## config.mk

```make
export PLATFORM = asap7
export DESIGN_NAME = poly_output_stream_drain
export DESIGN_NICKNAME = d
export VERILOG_FILES = /design/src/rtl/poly_output_stream_drain.sv
export SDC_FILE = /design/constraint.sdc
export NUM_CORES = 1
export LEC_CHECK = 0
export BUFFER_PORTS_ARGS = -buffer_cell BUFx2_ASAP7_75t_R
export CORE_MARGIN = 1
export CORE_UTILIZATION = 52
export CORNER = BC
export CTS_CLUSTER_DIAMETER = 5
export DETAILED_ROUTE_END_ITERATION = 8
export PLACE_DENSITY = 0.78
export SLEW_MARGIN = 20
export SYNTH_ARGS = -nofsm -noshare
export SYNTH_HDL_FRONTEND = slang
export SYNTH_SLANG_ARGS = --single-unit
```

## constraint.sdc

```tcl
# times in ps, capacitances in fF
create_clock -name clk -period 170 [get_ports clk]
set_input_delay 0 -clock clk [delete_from_list [all_inputs] [get_ports clk]]
set_output_delay 0 -clock clk [all_outputs]
set_load 5 [all_outputs]
```

## src/rtl/poly_output_stream_drain.sv

```systemverilog
// Purpose : drains the head slot of the output poly FIFO onto a valid/ready line stream.
// Latency : 3 cycles from (enable & !fifo_empty) in IDLE to the first m_valid; then 1 line/cycle.
// Backpr. : m_ready low stalls the stream; RAM issues are credit-gated so the buffer never overflows.
//
// Ports:
//   clk, rstn                 clock, synchronous active-low reset
//   enable, fifo_empty        start condition, sampled only in IDLE
//   fifo_rd_finish            1 when idle or releasing the slot (DONE), 0 while reading it
//   fifo_addrA/B, fifo_dA/B   dual-port RAM read (even lines on A, odd on B), data 1 cycle later
//   m_data/m_valid/m_ready    output line stream, m_last on line NUM_LINES-1
//   busy, poly_count          status: not IDLE, number of fully drained polys (wraps)
module poly_output_stream_drain #(
    parameter int BIT_WIDTH  = 16,
    parameter int LINE_SIZE  = 4,
    parameter int ADDR_WIDTH = 3,
    parameter int LINE_W     = BIT_WIDTH * LINE_SIZE,
    parameter int ADDR_W     = ADDR_WIDTH,
    parameter int BUF_DEPTH  = 4
) (
    input  logic              clk,
    input  logic              rstn,
    input  logic              enable,
    input  logic              fifo_empty,
    output logic              fifo_rd_finish,
    output logic [ADDR_W-1:0] fifo_addrA,
    output logic [ADDR_W-1:0] fifo_addrB,
    input  logic [LINE_W-1:0] fifo_dA,
    input  logic [LINE_W-1:0] fifo_dB,
    output logic [LINE_W-1:0] m_data,
    output logic              m_valid,
    input  logic              m_ready,
    output logic              m_last,
    output logic              busy,
    output logic [15:0]       poly_count
);

    localparam int NUM_LINES = 2 ** ADDR_W;
    localparam int PTR_W     = $clog2(BUF_DEPTH);
    localparam int OCC_W     = PTR_W + 1;
    localparam int NEED_W    = OCC_W + 2;

    localparam logic [ADDR_W-1:0] LAST_PAIR = ADDR_W'(NUM_LINES / 2 - 1);
    localparam logic [ADDR_W-1:0] LAST_LINE = ADDR_W'(NUM_LINES - 1);

    localparam logic [1:0] S_IDLE  = 2'd0;
    localparam logic [1:0] S_READ  = 2'd1;
    localparam logic [1:0] S_DRAIN = 2'd2;
    localparam logic [1:0] S_DONE  = 2'd3;

    logic [1:0]        state_q, state_d;
    logic [ADDR_W-1:0] k_q, k_d;
    logic              inflight_q, inflight_d;
    logic [15:0]       poly_count_q, poly_count_d;

    logic [LINE_W-1:0] buf_q [BUF_DEPTH];
    logic [LINE_W-1:0] buf_d [BUF_DEPTH];
    logic [PTR_W-1:0]  wr_ptr_q, wr_ptr_d;
    logic [PTR_W-1:0]  rd_ptr_q, rd_ptr_d;
    logic [OCC_W-1:0]  occ_q, occ_d;
    logic [ADDR_W-1:0] beat_q, beat_d;

    logic              issue;
    logic              pop;
    logic              can_issue;
    logic [NEED_W-1:0] need;
    logic [ADDR_W-1:0] addr_a;
    logic [ADDR_W-1:0] addr_b;
    logic [PTR_W-1:0]  wr_ptr_p1;

    // Stream side: buffer head is presented directly; beat counter gives m_last
    // without storing address bits alongside the data.
    assign m_valid = (occ_q != '0);
    assign m_data  = buf_q[rd_ptr_q];
    assign m_last  = m_valid && (beat_q == LAST_LINE);
    assign pop     = m_valid && m_ready;

    // Room must remain for the pair about to be issued plus any pair still in
    // the RAM pipeline; occupancy is taken before this cycle's pop.
    always_comb begin
        need      = NEED_W'(occ_q) + (inflight_q ? NEED_W'(4) : NEED_W'(2));
        can_issue = (need <= NEED_W'(BUF_DEPTH));
    end

    // Control FSM and issue addressing.
    always_comb begin
        state_d      = state_q;
        k_d          = k_q;
        poly_count_d = poly_count_q;
        issue        = 1'b0;
        addr_a       = '0;
        addr_b       = '0;
        case (state_q)
            S_IDLE: begin
                if (enable && !fifo_empty) begin
                    state_d = S_READ;
                    k_d     = '0;
                end
            end
            S_READ: begin
                addr_a = ADDR_W'({k_q, 1'b0});
                addr_b = addr_a | ADDR_W'(1);
                if (can_issue) begin
                    issue = 1'b1;
                    k_d   = k_q + ADDR_W'(1);
                    if (k_q == LAST_PAIR) begin
                        state_d = S_DRAIN;
                    end
                end
            end
            S_DRAIN: begin
                if (pop && m_last) begin
                    state_d = S_DONE;
                end
            end
            S_DONE: begin
                state_d      = S_IDLE;
                poly_count_d = poly_count_q + 16'd1;
            end
            default: begin
                state_d = S_IDLE;
            end
        endcase
    end

    // Return path: both RAM lines land in the same cycle, A before B so the
    // buffer stays in address order.
    always_comb begin
        wr_ptr_p1  = wr_ptr_q + PTR_W'(1);
        buf_d      = buf_q;
        wr_ptr_d   = wr_ptr_q;
        rd_ptr_d   = rd_ptr_q;
        beat_d     = beat_q;
        inflight_d = issue;
        occ_d      = occ_q + (inflight_q ? OCC_W'(2) : OCC_W'(0))
                           - (pop ? OCC_W'(1) : OCC_W'(0));
        if (inflight_q) begin
            buf_d[wr_ptr_q]  = fifo_dA;
            buf_d[wr_ptr_p1] = fifo_dB;
            wr_ptr_d         = wr_ptr_q + PTR_W'(2);
        end
        if (pop) begin
            rd_ptr_d = rd_ptr_q + PTR_W'(1);
            // wraps to 0 naturally after the last line of a poly
            beat_d   = beat_q + ADDR_W'(1);
        end
    end

    always_ff @(posedge clk) begin
        if (!rstn) begin
            state_q      <= S_IDLE;
            k_q          <= '0;
            inflight_q   <= 1'b0;
            poly_count_q <= '0;
            buf_q        <= '{default: '0};
            wr_ptr_q     <= '0;
            rd_ptr_q     <= '0;
            occ_q        <= '0;
            beat_q       <= '0;
        end else begin
            state_q      <= state_d;
            k_q          <= k_d;
            inflight_q   <= inflight_d;
            poly_count_q <= poly_count_d;
            buf_q        <= buf_d;
            wr_ptr_q     <= wr_ptr_d;
            rd_ptr_q     <= rd_ptr_d;
            occ_q        <= occ_d;
            beat_q       <= beat_d;
        end
    end

    assign fifo_rd_finish = (state_q == S_IDLE) || (state_q == S_DONE);
    assign busy           = (state_q != S_IDLE);
    assign fifo_addrA     = addr_a;
    assign fifo_addrB     = addr_b;
    assign poly_count     = poly_count_q;

endmodule

```

### After elaboration in Yosys (flattened, before gate mapping)

Cells that the tools add are included.

| word-level totals | value |
|---|---|
| word-level logic and storage cells | 77 |
| output and inout bits | 90 |
| bits in registers | 288 |
| input port bits | 133 |

| cells by class | value |
|---|---|
| eq/ne operators | 9 |
| bitwise logic cells | 3 |
| muxes and demuxes | 23 |
| $add $sub $neg | 9 |
| reduce and logical (&&, ||, !) cells | 15 |
| order comparisons | 6 |

Operators by type and width:

| operator | count |
|---|---|
| $bwmux W256 | 2 |
| $demux W64 S2 | 2 |
| $mux W64 | 4 |
| $bmux W64 S2 | 1 |
| $add A16 B1 Y16 const B | 1 |
| $mux W3 | 5 |
| $mux W2 | 5 |
| $ge A3 B3 Y1 const B | 3 |
| $not A2 Y3 | 3 |
| $ne A2 B2 Y1 const B | 4 |
| $pmux W2 S4 | 1 |
| $add A3 B1 Y3 const B | 2 |
| $logic_and A1 B1 Y1 | 6 |
| $lt A3 B1 Y1 const B | 2 |
| $pmux W3 S2 | 1 |
| $add A2 B1 Y2 const B | 2 |
| $add A3 B3 Y4 | 1 |
| $eq A2 B2 Y1 const B | 2 |
| $le A4 B3 Y1 const B | 1 |
| $reduce_and A4 Y1 | 1 |
| $reduce_bool A2 Y1 | 2 |
| $add A3 B2 Y3 | 1 |
| $eq A3 B2 Y1 const B | 1 |
| $eq A3 B3 Y1 const B | 1 |
| 10 further kinds | 11 |

### Longest topological paths before layout

Gate-level depths: netlist of run 1.

| logic depth | value |
|---|---|
| depth after elaboration | 7 |
| mapped depth | 7 |
| mapped depth without buffers | 5 |

### Worst setup path before layout of run 1

Ideal clock, no wire load.

| timing | value |
|---|---|
| kind | register to register |
| start | reg state_q[0] |
| end | reg poly_count_q[11], in the netlist poly_count[11] |
| setup time | 7.0 ps |
| buffers on the path | 2 |
| period minus slack after synthesis | 189.2 ps |
| path slack | -19.2 ps |
| arrival | 182.2 ps |
| cell stages (with the launch flop) | 7 |
| data required time | 163.0 ps |
| path through | DFFHQNx1 -> BUFx6f -> OR5x1 -> OR4x1 -> BUFx6f -> OR3x1 -> AO21x2 |

| on the way | value |
|---|---|
| longest elaborated chain between the ends | 1 |

Ends and longest elaborated chain:

| what | line | source |
|---|---|---|
| start: declaration | 50 | `logic [1:0] state_q, state_d;` |
| start signal: assignment | 160 | `state_q <= state_d;` |
| $eq A2 B2 Y1 | 92 | `case (state_q)` |
| end signal: assignment | 163 | `poly_count_q <= poly_count_d;` |
| end: declaration | 53 | `logic [15:0] poly_count_q, poly_count_d;` |

Every way passes these cells.
A chain may end at the register's enable or synchronous reset.

### Worst setup path in the final report of run 1

| timing | value |
|---|---|
| start | reg rd_ptr_q[0] |
| end | out m_data[48] |

| on the way | value |
|---|---|
| longest elaborated chain between the ends | 4 |

Ends and longest elaborated chain:

| what | line | source |
|---|---|---|
| start: declaration | 58 | `logic [PTR_W-1:0] rd_ptr_q, rd_ptr_d;` |
| start signal: assignment | 166 | `rd_ptr_q <= rd_ptr_d;` |
| $not A2 Y3 (implied by the code) | 73 | `assign m_data = buf_q[rd_ptr_q];` |
| $bmux W64 S2 | 73 |  |
| $mux W64 (implied by the code) (2 in a row) | 73 |  |
| end: declaration | 29 | `output logic [LINE_W-1:0] m_data,` |

Every way passes these cells. The select of a mux whose other input is x is not followed.

==> results.toml, run 1 <==
[run_status]
status = "finished with violations"
violations = "setup timing"

[synthesis]
ys_types = 28
netlist_area_um2 = 196
ys_ff_latch = 287
seq_area_frac_synth_pct = 42.7
syn_inst = 1539
syn_area_per_cell_um2 = 0.127
synth_nets = 1672
yosys_warnings = 1

[global_routing]
track_usage_pct = 13.2
grt_pass1_wl_mm = 7.95
grt_pass1_vias = 16000
overflow = 0
grt_max_degree = 68

[critical_path]
cp-start-kind = "register"
slowest_delay_ps = 53
critical_path_required_ps = 170
critical_path.slowest_cell = "DFFHQNx3"
critPathLaunch = "rd_ptr_q[0]"
crit_type = "register to output port"
crit_top_cell = "BUFx12f"
cp_max_fo = 14
path_cells = "BUFx12f > BUFx12f > NAND2x2 > OA211x2 > AO21x1 > BUFx3"
arrival_ps = 246
crit_buf_inv = 3
cp_top_family = "buffers and inverters"
r2r-start = "state_q[1]"
crit_path_end_kind = "output port"

[power]
power_density_mw_per_mm2 = 37100
p_seq_share_pct = 33.8
combinationalPowerShare_pct = 38.3
net-switching-power_mw = 3.32
total_power_mw = 10.6
p_int_mw = 7.24
p_leak_nw = 200
switching_share_pct = 31.4
pwr-share-clk_pct = 27.9
max-vdd-ir-drop_mv = 12.6

[finish]
antennaDiodeCount = 0
synthToLayoutAreaGrowth_pct = 45.0
instances_no_fill = 2608
n_fill_cell = 1269
drive_gt1_share_pct = 59.0
final_cell_mix = "820 x BUFx2, 322 x OA211x2, 283 x DFFHQNx1"
layout.nets = 2566
final_common_cell = "BUFx2"
seqCellArea_um2 = 83.8
multi_input_area_um2 = 95.8

[route]
routed_wl_mm = 6.18
drt_first_pass_iters = 5
vias_per_cell = 7.32
ant_nets = 0
route.m3.wl_mm = 3.23
drc = 0
vias = 19100
routedWlPerCell_um = 2.37
routed-wl-m4_um = 800
wirelength_m2_mm = 1.89
drt-initial-drc-count = 540

[cts]
clock_path_buffers = 3
clock_sinks = 287
cts_tree = "built"
clk_pin_slew_ps = 12
htreeDepth = 2
insertion_delay_ps = 75
cts_root_buffer = "BUFx4"
numCtsBuffers = 42

[placement]
place_inst = 1838
hpwl_mm = 2.75
routabilityCongestion = 0.555
dpl_worst_slack_ps = -5.64
io_buffers = 221

[sta]
report.final.slew_viol_count = 0
worst_slack_ps = -75.9
setup_viol = 93
rsz0062_at_grt = "yes"
hold_violations = 0
min_period_ps = 246
fin_crit_sh_pct = 145
worst_slew_pin_slew_ps = 115
skew_ps = 5.32
finalSetupTns_ps = -4855
max_freq_ghz = 4.07
slew-limit-headroom_pct = 64.2

[die]
start_util_pct = 52.9
die_area_um2 = 458
die_x_um = 21.4
die_h_um = 21.4
row_count = 71
ios = 223
core_area_um2 = 371

[min_path]
min_from = "fifo_empty"
hp-class = "primary input to register"

[run]
max_cap_viol_count = 0
[final timing paths]
check | cells past startpoint | endpoint | slack, ps
max | 6 | m_data[48] | -76
min | 8 | k_q[2] | 6
max reg2reg | 6 | poly_count[7] | -16
min reg2reg | 2 | k_q[0] | 49
[repair_timing]
| item | in CTS | in global routing |
|---|---|---|
| hold endpoints to repair | 279 | 175 |
| pin swaps | 9 | 18 |
| cloned | 0 | 6 |
| endpoints found under the setup margin | 79 | 107 |
| hold buffers | 388 | 273 |
| resized for setup | 81 | 81 |
| setup buffers | 14 | 13 |
[metal layers]
metal / vias to the layer above / share of wire, % / track usage [%]
M4: 289 / 13 / 4.08
M1: 7062 / - / -
M7: - / 0 / 0
M3: 1781 / 52 / 28.1
M2: 9966 / 31 / 28.5
M6: 0 / 0 / 0
M5: 0 / 4.3 / 3.32
[power by group through the flow]
stage               clock network, mW  logic (mW)  registers [mW]
finish                           2.95        4.04            3.57
detailed placement                  0        3.14            3.63
floorplan                           0        2.52            3.60
CTS                              2.93        3.61            3.54
global route                     3.03        4.15            3.58
global placement                    0        3.11            3.62
[tightest hold or removal path, delay by kind of cell]
family,cells,cell delay [ps]
buf+inv,5,55
compound gates,3,37
[logic make-up after synthesis]
| family | share of synthesized area (%) |
|---|---|
| AO/OA/AOI/OAI | 29.4 |
| XOR/XNOR | 0.737 |
| adder cells (fa/ha/maj) | 0.0670 |
| buffers and inverters | 9.05 |
| flip-flops | 42.7 |
| other | 0.0223 |
| AND/OR/NAND/NOR | 18.0 |
[flip-flops by register name (all words and copies together), names as in the netlist]
signal and count:
state_q 2, beat_q 3, rd_ptr_q 2, buf_q 256
k_q 3, wr_ptr_q 1, occ_q 3, poly_count 16
inflight_q 1
[synthesized netlist by cell type]
master	number	area, um2
TIELOx1	1	0.0437
AND2x2	12	1.05
OR3x1	10	0.875
NOR2x1	68	5.95
BUFx2	145	10.6
DFFHQNx1	287	83.7
BUFx6f	2	0.292
AND5x1	2	0.233
OA211x2	322	37.6
OA21x2	2	0.204
AND3x1	20	1.75
OAI21x1	6	0.700
AO21x2	2	0.204
OAI22x1	2	0.292
NOR3x1	4	0.642
XNOR2x2	7	1.12
AO31x2	1	0.233
OR5x1	1	0.117
INVx1	157	6.87
OA31x2	3	0.656
AO21x1	197	17.2
MAJx2	1	0.131
AOI21x1	4	0.467
AND4x1	5	0.510
OR4x1	5	0.510
XOR2x2	2	0.321
OR2x2	3	0.262
NAND2x1	268	23.4
[final cells by class]
cell class | instances | share of cell area [%]
multi-input cells | 948 | 33.7
flip-flops and latches | 287 | 29.5
tie cells | 1 | 0.0154
clock inverters | 9 | 0.267
well taps | 142 | 1.46
inverters | 157 | 2.47
clock buffers | 68 | 4.19
repair buffers | 996 | 28.4
[per-stage QoR]
| stage | util (%) | area [um2] | hold WS, ps |
|---|---|---|---|
| 6_report | 76.7 | 284 | 6.32 |
| 5_1_grt | 76.7 | 284 | 2.52 |
| 4_1_cts | 70.2 | 260 | -55.0 |
| 3_5_place_dp | 58.1 | 215 | 23.5 |
| 2_1_floorplan | - | 196 | 9.70 |
| 3_3_place_gp | 58.1 | 215 | 23.5 |
Note: power is estimated with default switching activity, not from simulation.
==> inputs of run 2 (changes only) <==
CORE_UTILIZATION = 50   (was 52)
PLACE_DENSITY = default   (was 0.78)
PLACE_DENSITY_LB_ADDON = 0.12   (was default)
clock period = 271 ps   (was 170 ps; I/O delays follow)
==> run 2 against run 1 <==
Against the previous run:
- the flow now finishes without violations
- sequential share of layout area grew 0.20 points
- combinational power shrank 44%
- count of clock-buffer cells in the layout shrank 1
- clock skew shrank 0.41 ps
- final cell count grew 2.8%
- routed wire length shrank 15%
==> results.toml, run 2 (synthesis results as in run 1) <==
[sta]
hold_violations = 0
skew_ps = 4.90
report.final.slew_viol_count = 0
setup_viol = 0
worst_slew_pin_slew_ps = 157
slew-limit-headroom_pct = 51.0
fin_crit_sh_pct = 97.5
max_freq_ghz = 3.79
min_period_ps = 264
finalSetupTns_ps = 0

[critical_path]
cp.depth = 6
critPathLaunch = "rd_ptr_q[0]"
cp-start-kind = "register"
crit_top_cell = "BUFx6f"
cp_max_fo = 38
path_cells = "BUFx6f > BUFx6f > NAND2x1 > OA211x2 > AO21x1 > BUFx2"
critical_path.slowest_cell = "DFFHQNx3"
r2r-start = "inflight_q"
crit_type = "register to output port"
rr_worst_depth = 6
reg2reg_to = "buf_q[188]"
r2r_slack_ps = 40
crit_path_end_kind = "output port"
arrival_ps = 264
cp_top_family = "buffers and inverters"
slowest_delay_ps = 54
crit_buf_inv = 3
critical_path_required_ps = 271
endpoint = "m_data[3]"

[die]
core_area_um2 = 390
row_count = 73
die_area_um2 = 475
start_util_pct = 50.3
die_h_um = 21.8
die_x_um = 21.8
ios = 223

[cts]
cts_tree = "built"
clock_sinks = 287
htreeDepth = 2
cts_root_buffer = "BUFx4"
clock_path_buffers = 3
numCtsBuffers = 44
insertion_delay_ps = 75
clk_pin_slew_ps = 12

[route]
vias_per_cell = 6.85
vias = 18400
ant_nets = 0
drt-initial-drc-count = 392
drc = 0
routed_wl_mm = 5.28
drt_first_pass_iters = 4
routed-wl-m4_um = 531
routedWlPerCell_um = 1.97
route.m3.wl_mm = 2.63
wirelength_m2_mm = 1.92

[min_path]
hp-class = "primary input to register"

[placement]
io_buffers = 221
hpwl_mm = 2.68
place_inst = 1801
post_dp_cell_area_um2 = 210
routabilityCongestion = 0.545

[global_routing]
overflow = 0
grt_pass1_vias = 15100
grt_max_degree = 88
grt_pass1_wl_mm = 7.38
track_usage_pct = 11.6

[finish]
final_common_cell = "BUFx2"
regMostFlops = "buf_q"
layout.nets = 2637
synthToLayoutAreaGrowth_pct = 44.0
drive_gt1_share_pct = 59.3
instances_no_fill = 2682
final_cell_area_um2 = 282
final_cell_mix = "1022 x BUFx2, 322 x OA211x2, 284 x DFFHQNx1"
n_fill_cell = 1758
antennaDiodeCount = 0
largest_reg_flops = 256
final_core_util_pct = 72.4

[power]
p_leak_nw = 189
power_density_mw_per_mm2 = 22500
total_power_mw = 6.36
max-vdd-ir-drop_mv = 6.35

[run_status]
status = "finished clean"

[run]
max_cap_viol_count = 0
-- run 2: cell count changes in the layout (fill, tap and decap cells not counted), sizes merged --
cell  before   now
BUF     1064  1133
OR2        4     3
INV      166   168
-- run 2: layout make-up --
class                           instances  area (um2)  area share (%)
Sequential cell                       287        83.7            29.7
Clock inverter                         11       0.933           0.331
Inverter                              157        6.90            2.44
Clock buffer                           67        12.0            4.27
Tie cell                                1      0.0437          0.0155
Timing Repair Buffer                 1066        79.7            28.2
Multi-Input combinational cell        947        94.6            33.5
Tap cell                              146        4.26            1.51
-- run 2: metrics by stage --
step / hold slack (ps) / setup slack (ps)
after floorplan: 9.70 / 81.8
after global placement: 23.5 / 65.4
after detailed placement: 23.5 / 64.6
after CTS: -57.2 / 0.430
after global routing: -0.0269 / -1.42
final: 5.30 / 6.86
-- run 2: worst min-delay path, delay by kind of cell --
| kind | cells | cell delay, ps |
|---|---|---|
| AOI/OAI and AO/OA | 1 | 21 |
| buffers and inverters | 6 | 71 |
-- run 2: repair_timing --
item,4_1_cts,5_1_grt
hold buffers,378,421
endpoints found under the hold margin,284,165
gates resized for setup,0,3
setup endpoints to repair,59,56
setup buffers,4,0
cloned,0,0
pin swaps,0,1
-- run 2: worst min-delay path by stage --
stage | slack, ps | start | depth (start not counted) | endpoint
4_1_cts | -57 | fifo_dB[9] | 2 | buf_q[9]
6_report | 5 | fifo_dB[53] | 7 | buf_q[53]
3_5_place_dp | 24 | fifo_dB[4] | 2 | buf_q[132]
3_3_place_gp | 23 | fifo_dB[10] | 2 | buf_q[10]
2_1_floorplan | 10 | m_ready | 2 | occ_q[0]
5_1_grt | -0.03 | fifo_dA[56] | 7 | buf_q[120]
-- run 2: layer usage --
metal	global-route usage, %	vias to the layer above	part of all wire (%)
M6	0	0	0
M4	3.38	228	10
M5	3.08	0	3.8
M3	23.1	1163	50
M7	0	-	0
M2	27.1	9784	36
M1	-	7202	-
-- run 2: power breakdown --
part | total, mW | switching [mW] | internal (mW)
Combinational | 2.25 | 1.11 | 1.14
Clock | 1.87 | 0.687 | 1.19
Sequential | 2.24 | 0.170 | 2.07
